### config.mk
export PLATFORM = ihp-sg13g2
export DESIGN_NAME = stack_alu
export DESIGN_NICKNAME = d
export VERILOG_FILES = /design/src/rtl/stack_alu_pkg.sv /design/src/rtl/stack_alu_core.sv /design/src/rtl/stack_alu.sv
export SDC_FILE = /design/constraint.sdc
export NUM_CORES = 1
export LEC_CHECK = 0
export BUFFER_PORTS_ARGS = -buffer_cell sg13g2_buf_2
export CAP_MARGIN = 20
export CORE_ASPECT_RATIO = 0.5
export CORE_UTILIZATION = 55
export CTS_CLUSTER_DIAMETER = 40
export DETAILED_ROUTE_END_ITERATION = 6
export GPL_TIMING_DRIVEN = 0
export PLACE_DENSITY = 0.73
export SYNTH_ARGS = -nofsm -noshare
export SYNTH_HDL_FRONTEND = slang
export SYNTH_HIERARCHICAL = 1
export SYNTH_SLANG_ARGS = --single-unit
export TNS_END_PERCENT = 100
### constraint.sdc
create_clock -name clock -period 3.5 [get_ports clock]
set_input_delay 0.35 -clock clock [delete_from_list [all_inputs] [get_ports clock]]
set_output_delay 0.35 -clock clock [all_outputs]
set_load 0.005 [all_outputs]
### src/rtl/stack_alu_pkg.sv
// Shared definitions for the stack ALU: opcode encoding, controller states,
// opcode classification masks and the bit positions inside the flags word.
// No ports; imported by stack_alu and stack_alu_core.
package stack_alu_pkg;

    typedef enum logic [3:0] {
        OP_ADD = 4'd0,
        OP_SUB = 4'd1,
        OP_AND = 4'd2,
        OP_OR  = 4'd3,
        OP_XOR = 4'd4,
        OP_SLT = 4'd5,
        OP_SHL = 4'd6,
        OP_SHR = 4'd7,
        OP_NOT = 4'd8,
        OP_NEG = 4'd9
    } alu_op_e;

    typedef enum logic [2:0] {
        ST_IDLE,
        ST_POP_A,
        ST_POP_B,
        ST_EXEC,
        ST_PUSH,
        ST_ERR
    } state_e;

    // One bit per opcode value: set for opcodes that take a single operand.
    localparam logic [15:0] UNARY_OPS = 16'h0300;
    // One bit per opcode value: set for opcodes the ALU implements.
    localparam logic [15:0] LEGAL_OPS = 16'h03FF;

    // Bit positions within flags = {N,V,C,Z}.
    localparam int FLAG_Z = 0;
    localparam int FLAG_C = 1;
    localparam int FLAG_V = 2;
    localparam int FLAG_N = 3;

endpackage

### src/rtl/stack_alu_core.sv
// Purely combinational datapath of the stack ALU.
// Ports:
//   i_op     - opcode (stack_alu_pkg::alu_op_e encoding)
//   i_l      - left operand (second word popped; unused by unary ops)
//   i_r      - right operand (first word popped)
//   o_result - operation result, modulo 2^WIDTH
//   o_flags  - {N,V,C,Z} for this result
module stack_alu_core
    import stack_alu_pkg::*;
#(
    parameter int WIDTH = 32
) (
    input  logic [3:0]       i_op,
    input  logic [WIDTH-1:0] i_l,
    input  logic [WIDTH-1:0] i_r,
    output logic [WIDTH-1:0] o_result,
    output logic [3:0]       o_flags
);

    localparam int SH_W = $clog2(WIDTH);

    logic [WIDTH:0]   w_sum;
    logic [WIDTH:0]   w_diff;
    logic [WIDTH:0]   w_neg;
    logic             w_carry;
    logic             w_ovf;
    logic             w_slt;
    logic [SH_W-1:0]  w_shamt;

    // The top bit of each extended difference is the unsigned borrow.
    assign w_sum   = {1'b0, i_l} + {1'b0, i_r};
    assign w_diff  = {1'b0, i_l} - {1'b0, i_r};
    assign w_neg   = {(WIDTH+1){1'b0}} - {1'b0, i_r};
    assign w_slt   = $signed(i_l) < $signed(i_r);
    assign w_shamt = i_r[SH_W-1:0];

    // Result selection; carry and overflow stay zero except for arithmetic.
    always_comb begin
        o_result = '0;
        w_carry  = 1'b0;
        w_ovf    = 1'b0;
        case (i_op)
            OP_ADD: begin
                o_result = w_sum[WIDTH-1:0];
                w_carry  = w_sum[WIDTH];
                w_ovf    = (i_l[WIDTH-1] == i_r[WIDTH-1]) &&
                           (w_sum[WIDTH-1] != i_l[WIDTH-1]);
            end
            OP_SUB: begin
                o_result = w_diff[WIDTH-1:0];
                w_carry  = w_diff[WIDTH];
                w_ovf    = (i_l[WIDTH-1] != i_r[WIDTH-1]) &&
                           (w_diff[WIDTH-1] != i_l[WIDTH-1]);
            end
            OP_AND: o_result = i_l & i_r;
            OP_OR:  o_result = i_l | i_r;
            OP_XOR: o_result = i_l ^ i_r;
            OP_SLT: o_result = {{(WIDTH-1){1'b0}}, w_slt};
            OP_SHL: o_result = i_l << w_shamt;
            OP_SHR: o_result = i_l >> w_shamt;
            OP_NOT: o_result = ~i_r;
            OP_NEG: begin
                // 0 - R: overflow only when R is the most negative value.
                o_result = w_neg[WIDTH-1:0];
                w_carry  = w_neg[WIDTH];
                w_ovf    = i_r[WIDTH-1] && w_neg[WIDTH-1];
            end
            default: o_result = '0;
        endcase
    end

    always_comb begin
        o_flags         = '0;
        o_flags[FLAG_Z] = (o_result == '0);
        o_flags[FLAG_C] = w_carry;
        o_flags[FLAG_V] = w_ovf;
        o_flags[FLAG_N] = o_result[WIDTH-1];
    end

endmodule

### src/rtl/stack_alu.sv
// Stack-attached ALU controller. Pops one or two operands from an external
// stack, evaluates the opcode and pushes the result back.
// Ports:
//   clock, reset_n      - clock and asynchronous active-low reset
//   op_valid / op_ready - opcode handshake (ready only while idle)
//   alu_op              - opcode, captured on accept
//   stack_top           - current top-of-stack word
//   stack_count         - current stack occupancy
//   pop / push          - one-cycle stack strobes; push_data is the result
//   done / error        - completion pulse, error marks a rejected opcode
//   flags               - {N,V,C,Z} of the last executed operation
module stack_alu
    import stack_alu_pkg::*;
#(
    parameter int WIDTH = 32,
    parameter int CNT_W = 8
) (
    input  logic             clock,
    input  logic             reset_n,
    input  logic             op_valid,
    output logic             op_ready,
    input  logic [3:0]       alu_op,
    input  logic [WIDTH-1:0] stack_top,
    input  logic [CNT_W-1:0] stack_count,
    output logic             pop,
    output logic             push,
    output logic [WIDTH-1:0] push_data,
    output logic             done,
    output logic             error,
    output logic [3:0]       flags
);

    state_e           r_state;
    state_e           w_next;
    logic [3:0]       r_opcode;
    logic [WIDTH-1:0] r_l;
    logic [WIDTH-1:0] r_r;
    logic [WIDTH-1:0] r_result;
    logic [3:0]       r_flags;
    logic [CNT_W-1:0] w_need;
    logic [WIDTH-1:0] w_core_result;
    logic [3:0]       w_core_flags;

    stack_alu_core #(.WIDTH(WIDTH)) u_core (
        .i_op     (r_opcode),
        .i_l      (r_l),
        .i_r      (r_r),
        .o_result (w_core_result),
        .o_flags  (w_core_flags)
    );

    assign w_need = UNARY_OPS[alu_op] ? CNT_W'(1) : CNT_W'(2);

    // Next-state logic. Legality and operand availability are judged once,
    // at accept, so later changes to stack_count cannot affect the operation.
    always_comb begin
        w_next = r_state;
        case (r_state)
            ST_IDLE: begin
                if (op_valid) begin
                    if (!LEGAL_OPS[alu_op] || (stack_count < w_need)) begin
                        w_next = ST_ERR;
                    end else begin
                        w_next = ST_POP_A;
                    end
                end
            end
            ST_POP_A: w_next = UNARY_OPS[r_opcode] ? ST_EXEC : ST_POP_B;
            ST_POP_B: w_next = ST_EXEC;
            ST_EXEC:  w_next = ST_PUSH;
            ST_PUSH:  w_next = ST_IDLE;
            ST_ERR:   w_next = ST_IDLE;
            default:  w_next = ST_IDLE;
        endcase
    end

    // State, operand, result and flag registers.
    always_ff @(posedge clock or negedge reset_n) begin
        if (!reset_n) begin
            r_state  <= ST_IDLE;
            r_opcode <= '0;
            r_l      <= '0;
            r_r      <= '0;
            r_result <= '0;
            r_flags  <= '0;
        end else begin
            r_state <= w_next;
            if ((r_state == ST_IDLE) && op_valid) begin
                r_opcode <= alu_op;
                r_l      <= '0;
                r_r      <= '0;
            end
            if (r_state == ST_POP_A) begin
                r_r <= stack_top;
            end
            if (r_state == ST_POP_B) begin
                r_l <= stack_top;
            end
            if (r_state == ST_EXEC) begin
                r_result <= w_core_result;
                r_flags  <= w_core_flags;
            end
        end
    end

    // Strobes decode directly from the state, so pop and push are exclusive.
    assign op_ready  = (r_state == ST_IDLE);
    assign pop       = (r_state == ST_POP_A) || (r_state == ST_POP_B);
    assign push      = (r_state == ST_PUSH);
    assign done      = (r_state == ST_PUSH) || (r_state == ST_ERR);
    assign error     = (r_state == ST_ERR);
    assign push_data = r_result;
    assign flags     = r_flags;

endmodule

[Word-level counts from Yosys, hierarchy flattened]
Memory sizes are Yosys's and may differ from the RTL's.
Index checks and enable logic that the tools add are counted.
Operators by class
  divide/modulo/power cells: 0
  mux-type cells: 14
  reductions and logical operators: 13
  bitwise operators: 4
  $mul: 0
  add/subtract/negate cells: 3
  shift-type cells: 2
  eq/ne operators: 19
  order comparisons: 4
Operator list (count)
  $pmux 32 s10: 1
  $mux 32: 3
  $add 32x32->33: 1
  $sub 1x32->33 const A: 1
  $sub 32x32->33: 1
  $and 32x32->32: 1
  $logic_not 32->1: 1
  $lt 32x32->1: 1
  $not 32->32: 1
  $or 32x32->32: 1
  $shl 32x5->32: 1
  $shr 32x5->32: 1
  $xor 32x32->32: 1
  $eq 4x3->1 const B: 4
  $pmux 3 s4: 1
  $lt 4x5->1 const B: 2
  $eq 4x2->1 const B: 2
  $eq 4x4->1 const B: 2
  $lt 8x2->1: 1
  $eq 3x2->1 const B: 2
  $eq 3x3->1 const B: 2
  $mux 3: 2
  $pmux 1 s3: 2
  $eq 4x1->1 const B: 1
  other kinds (12): 23
Word-level totals
  input bits: 47
  memory bits (writable): 0
  ROM bits: 48
  memories kept: 3
  word-level logic and storage cells: 68
  latch bits: 0
  bits in registers: 107
  output and inout bits: 41
Memory list
  (no name shown): words 16, width 1, read ports 1, clocked after Yosys merged registers in 0, wr ports 0, RTL line stack_alu.sv:68  | ST_POP_A: w_next = UNARY_OPS[r_opcode] ? ST_EXEC : ST_POP_B;
  (no name shown): words 16, width 1, read ports 1, clocked after Yosys merged registers in 0, wr ports 0, RTL line stack_alu.sv:61  | if (!LEGAL_OPS[alu_op] || (stack_count < w_need)) begin
  (no name shown): words 16, width 1, read ports 1, clocked after Yosys merged registers in 0, wr ports 0, RTL line stack_alu.sv:52  | assign w_need = UNARY_OPS[alu_op] ? CNT_W'(1) : CNT_W'(2);

[Logic depth before layout (Yosys ltp)]
Gate-level depths: netlist of the first run.
  word-level depth: 8
  depth in mapped cells: 19
  gate-level depth less buffers: 13

[By module]
Netlist of the first run, hierarchy kept.
By module, submodules not included
  stack_alu_core: cells an instance 1853, instances 1, area an instance 20030.4 sq um, sequential area each 0.0 sq um
  stack_alu: cells an instance 391, instances 1, area an instance 7979.7 sq um, sequential area each 5241.8 sq um

[Worst setup path before layout of the first run]
Ideal clock, no wire load.
  path kind: register to register
  from: register r_r[0]
  to: register r_flags[0] (netlist: flags[0])
  stages on the path, launching flop included: 16
  clock period less this slack: 2407 ps
  setup time: 118 ps
  data required time: 3382 ps
  buffers on the path: 3
  data arrival time: 2289 ps
  setup slack: 1093 ps
  path through: dfrbpq_1 buf_8 buf_16 buf_4 mux2_1 mux4_1 a221oi_1 a22oi_1 or4_1 or4_1 or4_1 or4_1 nor4_1 nand3_1 nor4_2 mux2_1
On the way
  word-level cells in the longest chain between the ends: 3
  elaborated cells between the ends (all ways): 12
  those cells by class: add/sub (3); order compare (1); shift (2); mux (1); bitwise (4); reduce/logical (1)
RTL lines
  start, declared: RTL line stack_alu.sv:37  | logic [WIDTH-1:0] r_r;
  start signal, assigned: RTL line stack_alu.sv:94  | r_r <= stack_top;
  $sub 1x32->33 (tied with other cells): RTL line stack_alu_core.sv:33  | assign w_neg = {(WIDTH+1){1'b0}} - {1'b0, i_r};
  $pmux 32 s10 *: RTL line stack_alu_core.sv:42  | case (i_op)
  via w_core_result[4]: RTL line stack_alu.sv:41  | logic [WIDTH-1:0] w_core_result;
  $logic_not 32->1 *: RTL line stack_alu_core.sv:74  | o_flags[FLAG_Z] = (o_result == '0);
  via w_core_flags[0]: RTL line stack_alu.sv:42  | logic [3:0] w_core_flags;
  end signal, assigned: RTL line stack_alu.sv:101  | r_flags <= w_core_flags;
  end, declared: RTL line stack_alu.sv:39  | logic [3:0] r_flags;
Mark *: on every way through the listed nets, which the timed path passes. The rest lies on a longest branch.
A chain may end at the register's enable or synchronous reset.

[Final worst setup path of the first run]
  from: register r_r[1]
  to: register r_flags[0] (netlist: flags[0])
On the way
  word-level cells in the longest chain between the ends: 3
  elaborated cells between the ends (all ways): 12
  those cells by class: add/sub (3); order compare (1); shift (2); mux (1); bitwise (4); reduce/logical (1)
RTL lines (RTL line)
  $sub 1x32->33 (tied with other cells): stack_alu_core.sv:33
  $pmux 32 s10 *: stack_alu_core.sv:42
  $logic_not 32->1 *: stack_alu_core.sv:74
  via w_core_flags[0]: stack_alu.sv:42
Marked as above.

==> results of run 1 <==
cells by family after synthesis:
group                     share of synthesized area
and+or+nand+nor                               0.282
buffers and inverters                         0.137
muxes                                         0.155
DFF                                           0.187
xor gates and xnor gates                     0.0342
AOI/OAI and AO/OA                             0.205
cells in the final DEF (no fill, tap or decap), types with 52 or more instances in the layout:
cell type,synthesis,final
nand2b_1,54,53
nand3_1,119,119
dfrbpq_1,107,107
buf_1,151,321
mux2_1,168,166
a221oi_1,68,68
o21ai_1,271,271
a21oi_1,124,123
a22oi_1,65,65
nor3_1,65,64
buf_4,58,76
buf_2,108,212
nor2_1,127,127
nand2_1,240,239
and2_1,52,52
inv_1,81,86
what timing repair did:
item	CTS	global route
endpoints found under the setup margin	21	1
pin swaps	8	14
hold endpoints to repair	0	0
setup buffers	10	15
resized for setup	58	34
layer usage:
metal	GRT usage	up-vias	wire (µm)
Metal4	0.0403	432	14200
Metal3	0.326	1753	46300
Metal2	0.350	8672	34200
Metal5	0.0362	-	7840
Metal1	-	8629	-
state kept, by name, summed over array words and instances (netlist names):
name and cells:
push_data 32, r_l 32, r_r 32, flags 4
r_opcode 4, r_state 3
tightest hold or removal path: stages:
cell and delay [ns]:
buf_2 0.06, nand2_1 0.03, o21ai_1 0.04
per-stage QoR:
| stage | total power, mW | utilization | setup WS, ns | cells | TNS (ns) |
|---|---|---|---|---|---|
| finish | 14.5 | 0.639 | 0.163 | 2569 | 0 |
| floorplan | 9.27 | - | 1.09 | 2244 | 0 |
| CTS | 13.9 | 0.634 | 0.00744 | 2556 | 0 |
| global route | 15.0 | 0.639 | -0.000123 | 2569 | -0.000123 |
| detailed placement | 12.6 | 0.612 | -0.994 | 2525 | -3.47 |
| global placement | 12.0 | 0.583 | 0.0557 | 2331 | 0 |
power by group through the flow:
stage	clock network, mW	logic (mW)	registers (mW)
6_report	1.11	10.8	2.55
5_1_grt	1.17	11.3	2.57
4_1_cts	1.12	10.2	2.55
3_5_place_dp	0	10.0	2.56
3_3_place_gp	0	9.42	2.56
2_1_floorplan	0	6.80	2.47
final timing paths:
check	to	slack (ns)	startpoint	cells after the start
setup / recovery	flags[0]	0.16	r_r[1]	17
hold / removal	r_l[2]	0.28	stack_top[2]	3
setup reg to reg	flags[0]	0.16	r_r[1]	17
hold reg to reg	r_r[19]	0.29	r_r[19]	2
max in group asynchronous	push_data[21]	2.07	reset_n	5
min in group asynchronous	push_data[29]	0.63	reset_n	2
final cells by class:
cell class | instances | area [µm²]
Multi-Input combinational cell | 1720 | 19000
Fill cell | 2782 | 17800
Sequential cell | 107 | 5240
Buffer | 332 | 3390
Timing Repair Buffer | 306 | 2700
Clock buffer | 17 | 771
Inverter | 82 | 448
Clock inverter | 5 | 27.2
==> results.md, run 1 <==
* Post-synth top cells: 271 x o21ai_1, 240 x nand2_1, 168 x mux2_1, 151 x buf_1, 127 x nor2_1
* Overflow after GRT at 0
* Max-fanout violation count at 1
* Vias in the first global route at 18400
* Syn nets at 2291
* WL/cell at 39.9 µm
* Yosys cell types at 39
* GRT Overall Usage at 0.188
* Dpl cell area at 0.0302 mm²
* Max clock buf depth at 2
* Crit path max fanout at 8
* DR pass1 iterations at 6
* Core box area at 0.0494 mm²
* Routed WL at 103000 µm
* Minimum clock period at 3.34 ns
* Die height at 195 µm
* Syn Inst Count at 2244
* Run status: finished, violations left
* DR DRC count at 0
* # nets final at 2613
* Fin. max-slew vios at 0
* Root buffer cell: buf_16
* Drt first-iter violations at ~2200
* Area delta synth->final at 12.7%
* Endpoint class of the critical path: flip-flop
* Inserted Diodes at 0
* Hold buffers post-CTS at 0
* Vias at 19500
* Comb pwr share at 0.748
* Max_cap viols at 0
* Largest stage delay, worst path at approximately 0.36 ns
* Delay-heaviest family, CP: simple AND/OR/NAND/NOR gates
* Rel. slew slack at 0.791
* Syn_area_per_cell at 12.5 µm²
* Initial antenna violation count at 0
* Clock Latency Late Sink at 0.24 ns
* Cts bufs inserted at 17
* Die Footprint at 0.0689 mm²
* Detailed placer's ending HPWL at ~85000 µm
* Power Internal at 7.39 mW
* Cell with the most instances after synthesis: o21ai_1
* Syn. warnings at 4
* Synth area leaders: dfrbpq_1 19%, mux2_1 11%, o21ai_1 8.8%
* Htree depth at 4
* Net switching power at 7.11 mW
* Final hold vios at 0
* Pwr Density at 459 mW/mm²
* Worst-Margin Slew at 0.523 ns
* Crit start category: flip-flop
* CTS Sinks at 107
* CP max-delay cell: mux4_1
* Post-Route Skew at 0.0128 ns
* Worst-path clk slew at ~0.030 ns
* Die outline width at 354 µm
* Clock power share at 0.076
* Fmax at about 300 MHz
* Peak supply drop at ~21 mV
* # Taps at 0
* Final Cycle Share at 0.953
* Boundary Pins at roughly 90
* Final Cell Area at between 0.03 and 0.04 mm²
* Synthesized area at 0.0280 mm²
* # port buffers at 87
* WP data arrival at 3.45 ns
* Largest net degree at the start of global routing at 17
* Final setup vio count at 0
* Antenna Nets Post-Route at 0
* Yosys reg bits at 107
* Hold_ws at 0.279 ns
* Leakage power at 1280 nW
* Crit Path Category: flip-flop to flip-flop
* Sequential cell area fraction in the yosys report at 0.187
* First-pass GRT wire length at 144000 µm
* TritonCTS clock tree: built
* HP Class: primary input to flip-flop
* Via/cell ratio at 7.59
* Share of layout cells above drive strength 1 at 0.141
* Flop pwr share at 0.176
* Failing checks: max-fanout violations
* Crit path buffers/inverters at 6
* FP Rows at 41
* Switch share at 0.490
* Synth area leader: dfrbpq_1
* Worst path required time at 3.61 ns
* Yosys top cell area share at 0.187
* Initial core utilization at 0.567
* Final GP Congestion at between 0.7 and 0.8
* Main flop type after synthesis: dfrbpq_1
* Crit-path cells: buf_4 -> inv_1 -> buf_4 -> buf_4 -> buf_2 -> buf_1 -> mux4_1 -> a22oi_1 -> o21ai_1 -> or3_1 -> or4_1 -> or4_1 -> or4_1 -> nor4_2 -> nand3_1 -> nor4_2 -> mux2_1
Note: power is estimated with default switching activity, not from simulation.
==> run 2, diff against run 1 <==
Settings changed: RECOVER_POWER set to 50.
==> run 2 against run 1 <==
The flow still finishes with violations (max-fanout violations). Utilization fell by 0.18 points. Die area unchanged. Worst hold slack worse by 0.00055 ns. Non-clock buffer count did not move. Clock power hardly changed. Global-route usage did not move. Wire length about the same. Combinational power is essentially flat. Clock skew is 0.00073 ns higher. Critical path type unchanged. Largest cell class unchanged. Largest power group unchanged.
==> results.md, run 2 (synthesis results as in run 1) <==
* Run status: finished, violations left
* Failing checks: max-fanout violations
* WL/cell at 39.9 µm (about the same)
* Total negative slack at 0 ns (unchanged)
* Cts bufs inserted at 17 (unchanged)
* Hold endpoint: r_l[2]
* FP Rows at 41 (unchanged)
* Worst-Margin Slew at 0.449 ns (-0.0747 ns)
* Worst-path clk slew at 0.03 ns (about the same)
* Die outline width at 354 µm (unchanged)
* Post-Route Skew at 0.0135 ns (+0.000729 ns)
* Final setup vio count at 0 (unchanged)
* Crit path max fanout at 8 (unchanged)
* Overflow after GRT at 0 (unchanged)
* Filler cells at 2804 (+0.79%)
* Die height at 195 µm (unchanged)
* Fmax at 299 MHz (-0.37%)
* Capturing point of the worst reg2reg path: flags[0]
* Endpoint class of the critical path: flip-flop
* Die Footprint at 0.0689 mm² (unchanged)
* Crit Path Category: flip-flop to flip-flop
* GRT Overall Usage at 0.188 (unchanged)
* # nets final at 2613 (unchanged)
* Rel. slew slack at 0.821 (+0.0298)
* Vias at 19400 (-0.34%)
* Detailed placer's ending HPWL at 85000 µm (unchanged)
* Largest net degree at the start of global routing at 17 (unchanged)
* Area delta synth->final at 12.4%
* Inserted Diodes at 0 (unchanged)
* Antenna Nets Post-Route at 0 (unchanged)
* Initial core utilization at 0.567 (unchanged)
* Root buffer cell: buf_16
* Final Cell Area at 0.0315 mm² (-0.28%)
* Drt first-iter violations at 2274 (+5.3%)
* Via/cell ratio at 7.56 (-0.34%)
* Minimum clock period at 3.35 ns (+0.0123 ns)
* Boundary Pins at 88 (unchanged)
* Final Cycle Share at 0.957 (+0.00352)
* Leading cell types in the layout, fill and taps excluded: 361 x buf_1, 271 x o21ai_1, 240 x nand2_1
* Max_cap viols at 0 (unchanged)
* R2R depth at 17 (unchanged)
* Footprint of the multi-input gates at 0.0190 mm² (about the same)
* # port buffers at 87 (unchanged)
* Worst reg2reg path startpoint: r_r[3]
* Vias in the first global route at 18400 (unchanged)
* Leakage power at 1280 nW (about the same)
* DR pass1 iterations at 5 (-1)
* WP data arrival at 3.46 ns (about the same)
* Min-delay src: stack_top[2]
* Pwr Density at 459 mW/mm² (about the same)
* # Taps at 0 (unchanged)
* Share of layout cells above drive strength 1 at 0.124 (-0.0171)
* Leading cell type in the layout, fill and taps excluded: buf_1
* Crit start category: flip-flop
* Dpl cell area at 0.0302 mm² (unchanged)
* Core box area at 0.0494 mm² (unchanged)
* First-pass GRT wire length at 144000 µm (unchanged)
* Final GP Congestion at 0.733 (unchanged)
* Final hold vios at 0 (unchanged)
* Routed WL at 103000 µm (about the same)
* DR DRC count at 0 (unchanged)
* Peak supply drop at 20.6 mV (-0.14%)
* Worst path required time at 3.61 ns (about the same)
* Max-fanout violation count at 1 (unchanged)
* CTS Sinks at 107 (unchanged)
* Clock Latency Late Sink at 0.24 ns (about the same)
* Initial antenna violation count at 0 (unchanged)
* Htree depth at 4 (unchanged)
* R2R Setup Slk at 0.15 ns (about the same)
* Max clock buf depth at 2 (unchanged)
* TritonCTS clock tree: built
* Hold Path Depth at 3 (unchanged)
* Hold buffers post-CTS at 0 (unchanged)
* HP Class: primary input to flip-flop
* Fin. max-slew vios at 0 (unchanged)
* Storage element area at 0.00524 mm² (unchanged)
==> run 2: cell types whose count changed in the layout (fill, tap and decap cells not counted) <==
cell,before,now
nand2_2,4,3
nor3_2,4,3
nand2_1,239,240
buf_1,321,361
nor3_1,64,65
buf_2,212,173
dlygate4sd2_1,0,2
buf_4,76,73
==> run 2: worst max path at each step <==
stage / start / to / slack (ns)
after detailed placement: r_opcode[1] / flags[0] / -0.99
after global placement: r_opcode[1] / flags[0] / 0.06
after global routing: r_opcode[0] / flags[0] / -0.0001
after floorplan: r_r[0] / flags[0] / 1.09
after CTS: r_r[1] / flags[0] / 0.007
final: r_r[3] / flags[0] / 0.15
==> run 2: layer usage <==
metal   GRT usage  vias up  wire length, µm
Metal1          -     8617                -
Metal2      0.350     8663            34500
Metal3      0.326     1720            46700
Metal4     0.0403      420            13700
Metal5     0.0362        -             7630
==> run 2: critical path: stages (launching register included) <==
cell and delay, ns:
dfrbpq_1 0.22, buf_16 0.10, buf_2 0.09, buf_1 0.18, buf_1 0.17, buf_1 0.24
buf_1 0.18, buf_1 0.24, buf_1 0.15, buf_1 0.19, a21o_1 0.14, nand4_1 0.12
a221oi_1 0.21, nand4_1 0.29, nor4_1 0.16, nand3_1 0.24, nor4_2 0.17, mux2_1 0.12
==> run 2: layout make-up <==
cell class	count	share of cell area
Buffer	332	0.107
Clock buffer	17	0.0245
Clock inverter	5	0.000865
Inverter	82	0.0142
Multi-Input combinational cell	1720	0.603
Sequential cell	107	0.167
Timing Repair Buffer	306	0.0835
==> run 2: report_power, final <==
| part | switching [mW] | internal, mW |
|---|---|---|
| combinational | 6.50 | 4.31 |
| clock | 0.398 | 0.706 |
| sequential | 0.209 | 2.34 |
==> run 2: per-stage QoR <==
step                setup WS (ns)   util  hold slack (ns)  total power [mW]  std cells
global placement           0.0557  0.583            0.274              12.0       2331
CTS                       0.00744  0.634            0.190              13.9       2556
detailed placement         -0.994  0.612            0.280              12.6       2525
floorplan                    1.09      -            0.265              9.27       2244
finish                      0.151  0.637            0.279              14.5       2569
global route            -0.000123  0.637            0.211              15.0       2569
==> run 2: timing repair <==
item                                   4_1_cts  5_1_grt
resized for setup                           58       34
setup endpoints to repair                   21        1
gates cloned                                 0        0
pin swaps                                    8       14
endpoints found under the hold margin        0        0
setup buffers                               10       15
==> run 3, diff against run 2 <==
Settings changed: PLACE_DENSITY 0.73 to 0.8.
==> run 3 against run 2 <==
The run still ends with max-fanout violations unresolved. Clock power about the same. Flip-flop and latch count unchanged. Wire length down 0.47%. Non-clock buffer count up 16. Utilization up 0.48 points. Setup slack worse by 0.14 ns. Fmax down 4.0%. Critical path type unchanged. Critical endpoint unchanged. Largest cell class unchanged. Highest routed layer unchanged.
==> results.md, run 3 (synthesis results as in run 1) <==
* Fmax at 287 MHz (-4.0%)
* Via/cell ratio at 7.75 (+2.5%)
* FP Rows at 41 (unchanged)
* CP Capture Point: flags[0]
* Largest stage delay, worst path at 0.33 ns (+0.04 ns)
* Core box area at 0.0494 mm² (unchanged)
* WL/cell at 39.5 µm (-1.1%)
* GR Util Metal4 at 0.0525 (+0.0122)
* Boundary Pins at 88 (unchanged)
* Antenna Nets Post-Route at 0 (unchanged)
* R2R Setup Slk at 0.01 ns (-0.14 ns)
* Final GP Congestion at 0.750 (+2.3%)
* Post-Route Skew at 0.0190 ns (+0.00544 ns)
* Clock Latency Late Sink at 0.24 ns (about the same)
* Max_cap viols at 0 (unchanged)
* Share of layout cells above drive strength 1 at 0.126 (+0.00194)
* First-pass GRT wire length at 145000 µm (+0.22%)
* Total negative slack at 0 ns (unchanged)
* Final hold vios at 0 (unchanged)
* Failing checks: max-fanout violations
* Hold buffers post-CTS at 0 (unchanged)
* Die height at 195 µm (unchanged)
* Flop pwr share at 0.174 (-0.002)
* Delay-heaviest family, CP: simple AND/OR/NAND/NOR gates
* Crit path depth at 22 (+5)
* Detailed placer's ending HPWL at 83000 µm (-2.4%)
* Hold Path Depth at 3 (unchanged)
* Crit start category: flip-flop
* Die Footprint at 0.0689 mm² (unchanged)
* Worst path required time at 3.61 ns (about the same)
* # nets final at 2629 (+0.61%)
* Fin. max-slew vios at 0 (unchanged)
* Overflow after GRT at 0 (unchanged)
* Leading cell type in the layout, fill and taps excluded: buf_1
* Global routing's busiest layer: Metal2
* Worst-Margin Slew at 0.489 ns (+0.0399 ns)
* Dpl cell area at 0.0302 mm² (about the same)
* Routed WL at 102000 µm (-0.47%)
* Htree depth at 4 (unchanged)
* Crit path max fanout at 8 (unchanged)
* Drt first-iter violations at 2618 (+15%)
* Die outline width at 354 µm (unchanged)
* Pwr Density at 462 mW/mm² (+0.51%)
* Max clock buf depth at 2 (unchanged)
* Worst Setup SP: r_r[0]
* Crit path buffers/inverters at 9 (unchanged)
* DR pass1 iterations at 5 (unchanged)
* Worst reg2reg path startpoint: r_r[0]
* Max-fanout violation count at 1 (unchanged)
* Rel. slew slack at 0.805 (-0.0159)
* Crit-path cells: buf_8 -> buf_16 -> buf_8 -> buf_16 -> buf_16 -> buf_8 -> buf_8 -> mux2_1 -> buf_1 -> buf_1 -> mux2_1 -> mux2_1 -> o21ai_1 -> nand2b_1 -> nand4_1 -> a221oi_1 -> nand3b_1 -> or4_1 -> nor4_2 -> nand3_1 -> nor4_2 -> mux2_1
* Leakage power at 1310 nW (+2.1%)
* Net switching power at 7.20 mW (+1.3%)
* Clock power share at 0.076 (about the same)
* CTS Sinks at 107 (unchanged)
* # port buffers at 87 (unchanged)
* Switch share at 0.492 (about the same)
* CP max-delay cell: or4_1
* GRT Overall Usage at 0.186 (-0.00203)
* Final setup vio count at 0 (unchanged)
* GRT Metal3 Usage at 0.309 (-0.0171)
* Cts bufs inserted at 17 (unchanged)
* WP data arrival at 3.60 ns (+0.14 ns)
* Crit Path Category: flip-flop to flip-flop
* Final Cell Area at 0.0317 mm² (+0.75%)
* Area delta synth->final at 13.2%
* DR DRC count at 0 (unchanged)
* Root buffer cell: buf_16
* Grt Metal2 use at 0.355 (+0.00524)
* Vias at 20000 (+3.2%)
* Vias in the first global route at 18800 (+1.9%)
* Largest net degree at the start of global routing at 17 (unchanged)
* HP Class: primary input to flip-flop
* Capturing point of the worst reg2reg path: flags[0]
* Peak supply drop at 11.5 mV (-44%)
* Minimum clock period at 3.49 ns (+0.138 ns)
* Inserted Diodes at 0 (unchanged)
* Comb pwr share at 0.750 (+0.002)
* TritonCTS clock tree: built
* R2R depth at 22 (+5)
* Leading cell types in the layout, fill and taps excluded: 370 x buf_1, 271 x o21ai_1, 241 x nand2_1
* Endpoint class of the critical path: flip-flop
* # Taps at 0 (unchanged)
* Run status: finished, violations left
* Initial antenna violation count at 0 (unchanged)
* Power Internal at 7.44 mW (+1.2%)
* Final Cycle Share at 0.996 (+0.0395)
* Worst-path clk slew at 0.03 ns (about the same)
* Initial core utilization at 0.567 (unchanged)
==> run 3: layout make-up <==
type / count / area [µm²]
clock buffer: 17 / 771
buffer: 331 / 3420
clock inverter: 5 / 27.2
timing repair buffer: 323 / 2840
sequential: 107 / 5240
inverter: 82 / 450
multi-input combinational: 1720 / 19000
fill: 2600 / 17700
==> run 3: through the flow <==
step	total power, mW	std cells	hold WS [ns]	utilization	worst slack, ns
after floorplan	9.27	2244	0.265	-	1.09
after global placement	11.8	2331	0.274	0.583	0.0971
after detailed placement	12.5	2528	0.282	0.612	-1.09
after CTS	13.9	2580	0.194	0.638	0.000751
after global routing	15.1	2585	0.207	0.642	-0.0459
final	14.6	2585	0.273	0.642	0.0129
==> run 3: timing repair <==
action | in CTS | in global routing
hold endpoints to repair | 0 | 0
pin swaps | 11 | 10
resized for setup | 72 | 39
setup buffers | 33 | 10
endpoints found under the setup margin | 17 | 2
==> run 3: worst min path at each step <==
stage | end | from | slack (ns)
global placement | r_r[26] | r_r[26] | 0.27
detailed placement | r_r[7] | r_r[7] | 0.28
finish | r_l[3] | stack_top[3] | 0.27
CTS | r_l[3] | stack_top[3] | 0.19
floorplan | r_r[18] | r_r[18] | 0.26
global route | r_l[5] | stack_top[5] | 0.21
==> run 3: routing by layer <==
| metal | routed length (µm) | vias to the layer above |
|---|---|---|
| Metal5 | 7070 | - |
| Metal1 | - | 8664 |
| Metal3 | 44500 | 2062 |
| Metal2 | 34200 | 8836 |
| Metal4 | 16300 | 476 |
==> run 3: worst register-to-register path: cells and delay by family (launching register included) <==
family,cells,stage delay (ns)
flip-flops,1,0.20
AND/OR/NAND/NOR,7,1.46
AO/OA/AOI/OAI,2,0.34
multiplexers,4,0.61
buffers and inverters,9,0.75
==> run 3: power groups by stage <==
| stage | combinational (mW) | clock, mW | sequential (mW) |
|---|---|---|---|
| 2_1_floorplan | 6.80 | 0 | 2.47 |
| 3_5_place_dp | 9.96 | 0 | 2.56 |
| 6_report | 11.0 | 1.12 | 2.55 |
| 5_1_grt | 11.3 | 1.16 | 2.58 |
| 3_3_place_gp | 9.28 | 0 | 2.55 |
| 4_1_cts | 10.3 | 1.12 | 2.55 |
